===== config.mk =====
export PLATFORM = ihp-sg13g2
export DESIGN_NAME = uart_tx_arbiter
export DESIGN_NICKNAME = d
export VERILOG_FILES = /design/src/rtl/uart_tx_arbiter.sv
export SDC_FILE = /design/constraint.sdc
export NUM_CORES = 1
export LEC_CHECK = 0
export ABC_AREA = 0
export ABC_CLOCK_PERIOD_IN_PS = 1000
export BUFFER_PORTS_ARGS = -buffer_cell sg13g2_buf_1
export CORE_MARGIN = 24
export CORE_UTILIZATION = 25
export CTS_CLUSTER_DIAMETER = 30
export CTS_CLUSTER_SIZE = 7
export DETAILED_ROUTE_END_ITERATION = 6
export HOLD_SLACK_MARGIN = 0.08
export MAX_ROUTING_LAYER = Metal4
export PLACE_DENSITY_LB_ADDON = 0.3
export SYNTH_ARGS = -nofsm -noshare
export SYNTH_HDL_FRONTEND = slang
export SYNTH_SLANG_ARGS = --single-unit

===== constraint.sdc =====
create_clock -name clk -period 1 [get_ports clk]
set_input_delay 0.05 -clock clk [delete_from_list [all_inputs] [get_ports clk]]
set_output_delay 0.05 -clock clk [all_outputs]
set_load 0.03 [all_outputs]

===== src/rtl/uart_tx_arbiter.sv =====
// uart_tx_arbiter: shares one UART transmitter between two byte requesters.
//   Ports: clk/rst_n; req0/data0/ack0/done0 (processor), req1/data1/ack1/done1
//   (receive echo); tx_data/tx_start/tx_busy to the UART; grant (one-hot owner)
//   and err_timeout (sticky).
// Latency: grant decided in IDLE, ack one cycle later; tx_start held HOLD_CYCLES;
//   done one cycle after tx_busy is seen low. Back-to-back grants are spaced
//   at least HOLD_CYCLES+3 cycles apart.
// Optional feature: define ARB_ROUND_ROBIN_EN for alternating priority on
//   simultaneous requests; otherwise requester 0 has fixed priority.
module uart_tx_arbiter #(
  parameter int HOLD_CYCLES    = 1042,
  parameter int TIMEOUT_CYCLES = 20000
) (
  input  logic       clk,
  input  logic       rst_n,
  input  logic       req0,
  input  logic [7:0] data0,
  output logic       ack0,
  output logic       done0,
  input  logic       req1,
  input  logic [7:0] data1,
  output logic       ack1,
  output logic       done1,
  output logic [7:0] tx_data,
  output logic       tx_start,
  input  logic       tx_busy,
  output logic [1:0] grant,
  output logic       err_timeout
);

  localparam int MAX_CYCLES = (HOLD_CYCLES > TIMEOUT_CYCLES) ? HOLD_CYCLES : TIMEOUT_CYCLES;
  localparam int CW = $clog2(MAX_CYCLES + 1);
  localparam logic [CW-1:0] HOLD_LAST    = CW'(HOLD_CYCLES - 1);
  localparam logic [CW-1:0] TIMEOUT_LAST = CW'(TIMEOUT_CYCLES - 1);

  typedef enum logic [1:0] {IDLE, START, DRAIN, DONE} state_t;

  state_t        state, state_nxt;
  logic [CW-1:0] cnt, cnt_nxt;
  logic          launch;
  logic          win1;
  logic          timeout_hit;

`ifdef ARB_ROUND_ROBIN_EN
  // Pointer to the requester served most recently; resets to 1 so that
  // requester 0 wins the first contended arbitration.
  logic last;

  always_comb begin
    win1 = req1 & (~req0 | ~last);
  end

  always_ff @(posedge clk or negedge rst_n) begin
    if (!rst_n) begin
      last <= 1'b1;
    end else if (launch) begin
      last <= win1;
    end
  end
`else
  always_comb begin
    win1 = req1 & ~req0;
  end
`endif

  assign launch = (state == IDLE) && !tx_busy && (req0 || req1);

  always_comb begin
    state_nxt   = state;
    cnt_nxt     = cnt;
    timeout_hit = 1'b0;
    case (state)
      IDLE: begin
        if (launch) begin
          state_nxt = START;
          cnt_nxt   = '0;
        end
      end
      START: begin
        if (cnt == HOLD_LAST) begin
          state_nxt = DRAIN;
          cnt_nxt   = '0;
        end else begin
          cnt_nxt = cnt + CW'(1);
        end
      end
      DRAIN: begin
        // A low tx_busy wins over the timeout in the same cycle.
        if (!tx_busy) begin
          state_nxt = DONE;
          cnt_nxt   = '0;
        end else if (cnt == TIMEOUT_LAST) begin
          state_nxt   = IDLE;
          cnt_nxt     = '0;
          timeout_hit = 1'b1;
        end else begin
          cnt_nxt = cnt + CW'(1);
        end
      end
      DONE: begin
        state_nxt = IDLE;
      end
      default: begin
        state_nxt = IDLE;
        cnt_nxt   = '0;
      end
    endcase
  end

  always_ff @(posedge clk or negedge rst_n) begin
    if (!rst_n) begin
      state       <= IDLE;
      cnt         <= '0;
      grant       <= 2'b00;
      tx_data     <= 8'h00;
      ack0        <= 1'b0;
      ack1        <= 1'b0;
      err_timeout <= 1'b0;
    end else begin
      state <= state_nxt;
      cnt   <= cnt_nxt;
      ack0  <= launch & ~win1;
      ack1  <= launch & win1;
      if (launch) begin
        grant   <= {win1, ~win1};
        tx_data <= win1 ? data1 : data0;
      end else if (state != IDLE && state_nxt == IDLE) begin
        // Leaving DONE or timing out of DRAIN releases ownership; tx_data
        // is left as-is since nothing consumes it outside a transfer.
        grant <= 2'b00;
      end
      if (timeout_hit) begin
        err_timeout <= 1'b1;
      end
    end
  end

  // Decoded from registered state so reset drops them immediately.
  assign tx_start = (state == START);
  assign done0    = (state == DONE) & grant[0];
  assign done1    = (state == DONE) & grant[1];

endmodule


==> results of run 1 <==
-- synth_stat cells (all sizes together) --
master / instances / share of area, %
nor2: 17 / 4.3
nand4: 2 / 0.76
or3: 1 / 0.44
and2: 2 / 0.63
xnor2: 10 / 5.0
nand2: 17 / 4.4
and4: 1 / 0.50
a21oi: 14 / 4.6
nand3: 7 / 2.2
nor4: 8 / 3.4
nand2b: 2 / 0.63
inv: 8 / 1.6
mux2: 2 / 1.3
or2: 6 / 1.9
dfrbpq: 30 / 51
a221oi: 3 / 1.5
and3: 3 / 1.3
nor3: 7 / 2.7
buf: 7 / 2.6
xor2: 1 / 0.50
nor2b: 10 / 3.2
a21o: 3 / 1.3
o21ai: 13 / 4.1
-- critical path: cells and delay by family, from the launching register on --
kind            cells  cell delay, ns
flops               1            0.18
buf+inv             1            0.12
compound gates      2            0.21
simple gates        3            0.42
-- layer usage --
layer	up-vias	part of all wire, %	track usage (%)	wire length (µm)
Metal4	0	2.2	0	137
Metal1	872	-	-	-
Metal2	649	61	10.4	3810
Metal3	29	37	4.90	2290
Metal5	-	0	-	0
-- flip-flops by register name, summed over array words and instances (netlist names) --
name	flops
grant	2
ack0	1
tx_data	8
state	2
ack1	1
cnt	15
err_timeout	1
-- power breakdown --
part	internal [mW]	switching (mW)
registers	2.05	0.101
clock network	0.390	0.293
logic	0.441	0.572
total	2.88	0.966
-- layout make-up --
| type | count | area (µm²) | area share (%) |
|---|---|---|---|
| clock buffer | 14 | 167 | 3.98 |
| sequential | 30 | 1480 | 35.2 |
| clock inverter | 2 | 10.9 | 0.259 |
| inverter | 8 | 45.4 | 1.08 |
| timing repair buffer | 118 | 1100 | 26.1 |
| multi-input combinational | 129 | 1400 | 33.3 |
-- worst min path at each step --
| stage | startpoint | end | slack [ns] |
|---|---|---|---|
| floorplan | rst_n | ack0$_DFF_PN0_ | 0.15 |
| global placement | data1[3] | tx_data[3]$_DFFE_PN0P_ | 0.27 |
| detailed placement | data1[3] | tx_data[3]$_DFFE_PN0P_ | 0.26 |
| CTS | data0[0] | tx_data[0]$_DFFE_PN0P_ | 0.09 |
| global route | data0[0] | tx_data[0]$_DFFE_PN0P_ | 0.08 |
| finish | data0[0] | tx_data[0]$_DFFE_PN0P_ | 0.09 |
-- cells by family (layout without fill, tap and decap cells) --
| family | Yosys count | in the layout |
|---|---|---|
| simple gates | 83 | 83 |
| compound gates | 33 | 33 |
| flops | 30 | 30 |
| buf+inv | 15 | 142 |
| xor+xnor | 11 | 11 |
| mux | 2 | 2 |
-- timing repair --
item,CTS,global route
resized for setup,11,18
endpoints found under the hold margin,8,0
endpoints found under the setup margin,17,29
setup buffers,7,8
pin swaps,12,14
hold buffers,14,0
-- stage by stage --
step	std cells	setup TNS [ns]	util, %	hold slack, ns	area [µm²]
floorplan	174	0	-	0.147	2900
global placement	257	-0.509	32.3	0.266	3530
detailed placement	257	-0.616	32.3	0.258	3530
CTS	293	-0.451	37.2	0.0854	4060
global route	301	-1.79	38.4	0.0809	4200
finish	301	-0.241	38.4	0.0912	4200
==> flow_summary.json, run 1 <==
{
  "antenna_found_initial": 0,
  "ys_types": 31,
  "hold_viol": 0,
  "drcViolationCount": 0,
  "nNetsFinal": 317,
  "start_util_pct": 26.3,
  "drt_pass1_iterations": 4,
  "hold_class": "primary input to flop",
  "r2r_end": "grant[0]$_DFFE_PN0P_",
  "netlist_area_mm2": 0.00288,
  "cts_buffers": 9,
  "cp.required_ns": 1.09,
  "total_power_mw": 3.84,
  "ant_nets": 0,
  "report.final.slew_viol_count": 0,
  "drt-total-wl_mm": 6.24,
  "grt_use_total_pct": 5.08,
  "clockRootBuffer": "buf_4",
  "pre_cts_ws_ns": -0.131,
  "syn_inst": 174,
  "violations": "setup timing",
  "max_stage_delay_ns": 0.18,
  "end_kind": "flop",
  "hpwl_mm": 4.76,
  "portBuffers": 36,
  "area_delta_synth_final_pct": 45.9,
  "setup.worst_path.start": "cnt[13]$_DFFE_PN0P_",
  "setup_viol": 11,
  "grt_pass1_vias": 1573,
  "placementRows": 27,
  "die_area_mm2": 0.0241,
  "vias": 1550,
  "outcome": "finished, violations left",
  "drv_fanout": 0,
  "p_leak_nw": 438,
  "pin_count": 37,
  "yosys_warnings": 1,
  "synth-xor-area-share_pct": 5.55,
  "finalCritPeriodShare_pct": 106,
  "fillCellCount": 711,
  "p_per_area_mw_per_mm2": 916,
  "die_h_um": 155,
  "ys_seq_area_share_pct": 51.1,
  "reg2reg_depth": 6,
  "r2r_setup_slack_ns": -0.06,
  "final_common_cell": "buf_1",
  "timing.fmax_mhz": 946,
  "crit_path_cell_trace": "or3_1 > nor4_2 > buf_1 > and2_1 > a21o_1 > a221oi_1",
  "avgRoutedWirePerCell_um": 20.7,
  "min_path_cells": 4,
  "fin_skew_ns": 0.00282,
  "dieWidth_um": 155,
  "crit_fanout": 4,
  "slew_headroom_pct": 91.5,
  "startpoint_type": "flop",
  "viasPerCell": 5.15,
  "drt-initial-drc-count": 59,
  "clockBufferDepth": 2,
  "tapCellCount": 0,
  "synth_simple_gate_area_share_pct": 26.4,
  "layout-drive-gt1-share_pct": 19.3,
  "h-tree-depth": 3,
  "crit_end": "grant[0]$_DFFE_PN0P_",
  "syn_area_per_cell_um2": 16.5,
  "most-common-layout-cells": "buf_1 (86), dfrbpq_1 (25), buf_4 (17)",
  "critical_path_arrival_ns": 1.15,
  "grt_max_degree": 9,
  "synth-compound-area-share_pct": 11.5,
  "syn-num-nets": 195,
  "grt_pass1_wl_mm": 9.85,
  "min_period_ns": 1.06,
  "cts_tree": "built",
  "rsz0062_at_grt": "yes",
  "synthMuxAreaShare_pct": 1.26,
  "gr-total-overflow": 0,
  "setup_slack_ns": -0.0576,
  "tightest_slew_ns": 0.214,
  "crit_type": "flop to flop",
  "clkLatencyLatePin_ns": 0.22,
  "antenna_cells": 0,
  "maxCapViolCount": 0,
  "synth_seq_cells": 30,
  "crit_path_top_delay_cell": "dfrbpq_1",
  "core_mm2": 0.0109,
  "cts.clk_slew.worst_paths_ns": 0.04,
  "synth_comb_area_leader": "simple AND/OR/NAND/NOR gates",
  "gp_congestion": 0.607,
  "r2r_start": "cnt[13]$_DFFE_PN0P_",
  "ir_drop_uv": 7980,
  "cts.sinks": 30
}
(Power assumes the default switching activity.)
==> run 2: changes to the inputs <==
--- a/config.mk
+++ b/config.mk
@@ -9,7 +9,7 @@
 export ABC_CLOCK_PERIOD_IN_PS = 1000
 export BUFFER_PORTS_ARGS = -buffer_cell sg13g2_buf_1
 export CORE_MARGIN = 24
-export CORE_UTILIZATION = 25
+export CORE_UTILIZATION = 37
 export CTS_CLUSTER_DIAMETER = 30
 export CTS_CLUSTER_SIZE = 7
 export DETAILED_ROUTE_END_ITERATION = 6
==> run 2 against run 1 <==
  * The flow still finishes with violations (setup timing)
  * Final cell count decreased by 5.3%
  * Total power decreased by 2.9%
  * Sequential cell count unchanged
  * Sequential power about the same
  * Non-clock buffer count decreased by 15
==> flow_summary.json, run 2 (synthesized netlist as in run 1, its figures left out) <==
{
  "fin_cells": 285,
  "critical_path_arrival_ns": 1.20,
  "hold_viol": 0,
  "cts_tree": "built",
  "clockRootBuffer": "buf_4",
  "post-route-util_pct": 54.4,
  "drv_fanout": 0,
  "drcViolationCount": 0,
  "top_regs": "cnt: 15 flops, tx_data: 8 flops",
  "fin_skew_ns": 0.00521,
  "pin_count": 37,
  "final_common_cell": "buf_1",
  "slew_headroom_pct": 91.3,
  "core_mm2": 0.00730,
  "ant_nets": 0,
  "die_area_mm2": 0.0185,
  "dieWidth_um": 136,
  "drt-initial-drc-count": 106,
  "setup_slack_ns": -0.0879,
  "grt_pass1_vias": 1596,
  "nNetsFinal": 302,
  "timing.fmax_mhz": 919,
  "layout-drive-gt1-share_pct": 16.5,
  "routed-wl-metal3_mm": 2.47,
  "crit_type": "flop to flop",
  "avgRoutedWirePerCell_um": 22.2,
  "vias": 1550,
  "total_power_mw": 3.73,
  "report.final.slew_viol_count": 0,
  "gp_congestion": 0.547,
  "hold_class": "primary input to flop",
  "area_delta_synth_final_pct": 38.0,
  "outcome": "finished, violations left",
  "drt-total-wl_mm": 6.33,
  "regMostFlops": "cnt",
  "grt_use_total_pct": 6.89,
  "cts.sinks": 30,
  "maxCapViolCount": 0,
  "h-tree-depth": 3,
  "violations": "setup timing",
  "fillCellCount": 419,
  "min_period_ns": 1.09,
  "multiInputGateArea_mm2": 0.00135,
  "hpwl_mm": 4.67,
  "finalCritPeriodShare_pct": 109,
  "setup_viol": 16,
  "dp.cells": 254,
  "antenna_cells": 0,
  "p_leak_nw": 229,
  "grt_max_degree": 9,
  "start_util_pct": 39.4,
  "detail_route.wirelength.metal2_mm": 3.71,
  "die_h_um": 136,
  "antenna_found_initial": 0,
  "rsz0062_at_grt": "yes",
  "cts_buffers": 9,
  "viasPerCell": 5.44,
  "tightest_slew_ns": 0.217,
  "gr-total-overflow": 0,
  "startpoint_type": "flop",
  "final-seq-area_mm2": 0.00148,
  "clockBufferDepth": 2,
  "end_kind": "flop",
  "p_per_area_mw_per_mm2": 940,
  "ir_drop_uv": 8330,
  "drt_pass1_iterations": 4,
  "largest_reg_flops": 15,
  "most-common-layout-cells": "buf_1 (77), dfrbpq_1 (25), nand2_1 (16)",
  "placementRows": 22,
  "cp.required_ns": 1.11,
  "tapCellCount": 0,
  "crit_fanout": 3,
  "grt_pass1_wl_mm": 9.88,
  "cts.clk_slew.worst_paths_ns": 0.04,
  "clkLatencyLatePin_ns": 0.22,
  "portBuffers": 36,
  "wl_metal4_um": 144
}
run 2: changes by cell type in the layout (fill, tap and decap cells not counted), moves of 2 or more:
cell | before | now
buf_1 | 86 | 77
buf_4 | 17 | 10
nor3_1 | 2 | 5
nor3_2 | 5 | 2
buf_2 | 13 | 15
dlygate4sd3_1 | 14 | 12
nor4_1 | 0 | 2
nor4_2 | 8 | 6
run 2: cell type report:
| class | count | share of cell area (%) |
|---|---|---|
| clock buffers | 13 | 4.02 |
| clock inverters | 2 | 0.274 |
| inverters | 8 | 1.14 |
| multi-input cells | 129 | 34.1 |
| flip-flops and latches | 30 | 37.2 |
| repair buffers | 103 | 23.3 |
run 2: per-stage QoR:
stage / setup slack [ns] / area [µm²] / setup TNS, ns / hold slack [ns]
6_report: -0.0879 / 3970 / -0.806 / 0.102
5_1_grt: -0.208 / 3970 / -2.91 / 0.0891
2_1_floorplan: 0.00259 / 2900 / 0 / 0.147
4_1_cts: -0.0900 / 3890 / -0.807 / 0.0803
3_5_place_dp: -0.110 / 3490 / -1.05 / 0.268
3_3_place_gp: -0.132 / 3490 / -0.932 / 0.266
run 2: where the power goes:
part,total [mW],switching (mW),internal (mW)
Clock,0.678,0.299,0.379
Sequential,2.14,0.0988,2.04
Combinational,0.916,0.554,0.362
run 2: path summary, 6_finish.rpt:
path / start / end / slack [ns] / cells after the start
worst max register to register: cnt[3]$_DFFE_PN0P_ / cnt[4]$_DFFE_PN0P_ / -0.09 / 6
worst min register to register: err_timeout$_DFFE_PN0P_ / err_timeout$_DFFE_PN0P_ / 0.29 / 1
min in group asynchronous: rst_n / ack0$_DFF_PN0_ / 0.16 / 1
max in group asynchronous: rst_n / tx_data[2]$_DFFE_PN0P_ / 0.59 / 2
worst min-delay path: data0[2] / tx_data[2]$_DFFE_PN0P_ / 0.10 / 4
worst max-delay path: cnt[3]$_DFFE_PN0P_ / cnt[4]$_DFFE_PN0P_ / -0.09 / 6
run 2: critical path, stage by stage, from the launching register on:
cell	delay, ns
dfrbpq_1	0.18
buf_1	0.09
nor4_1	0.19
and4_1	0.21
nand2_1	0.08
a221oi_1	0.16
nor3_1	0.06
run 2: repair_timing:
item	4_1_cts	5_1_grt
gates resized for setup	6	15
endpoints found under the setup margin	25	30
endpoints found under the hold margin	8	1
pin swaps	9	5
hold buffers	11	1
setup buffers	2	2
run 2: per-layer routing:
layer / GRT usage [%] / share of wire [%] / up-vias
Metal5: - / 0 / -
Metal4: 0 / 2.3 / 0
Metal3: 7.65 / 39 / 32
Metal2: 12.8 / 59 / 679
Metal1: - / - / 839
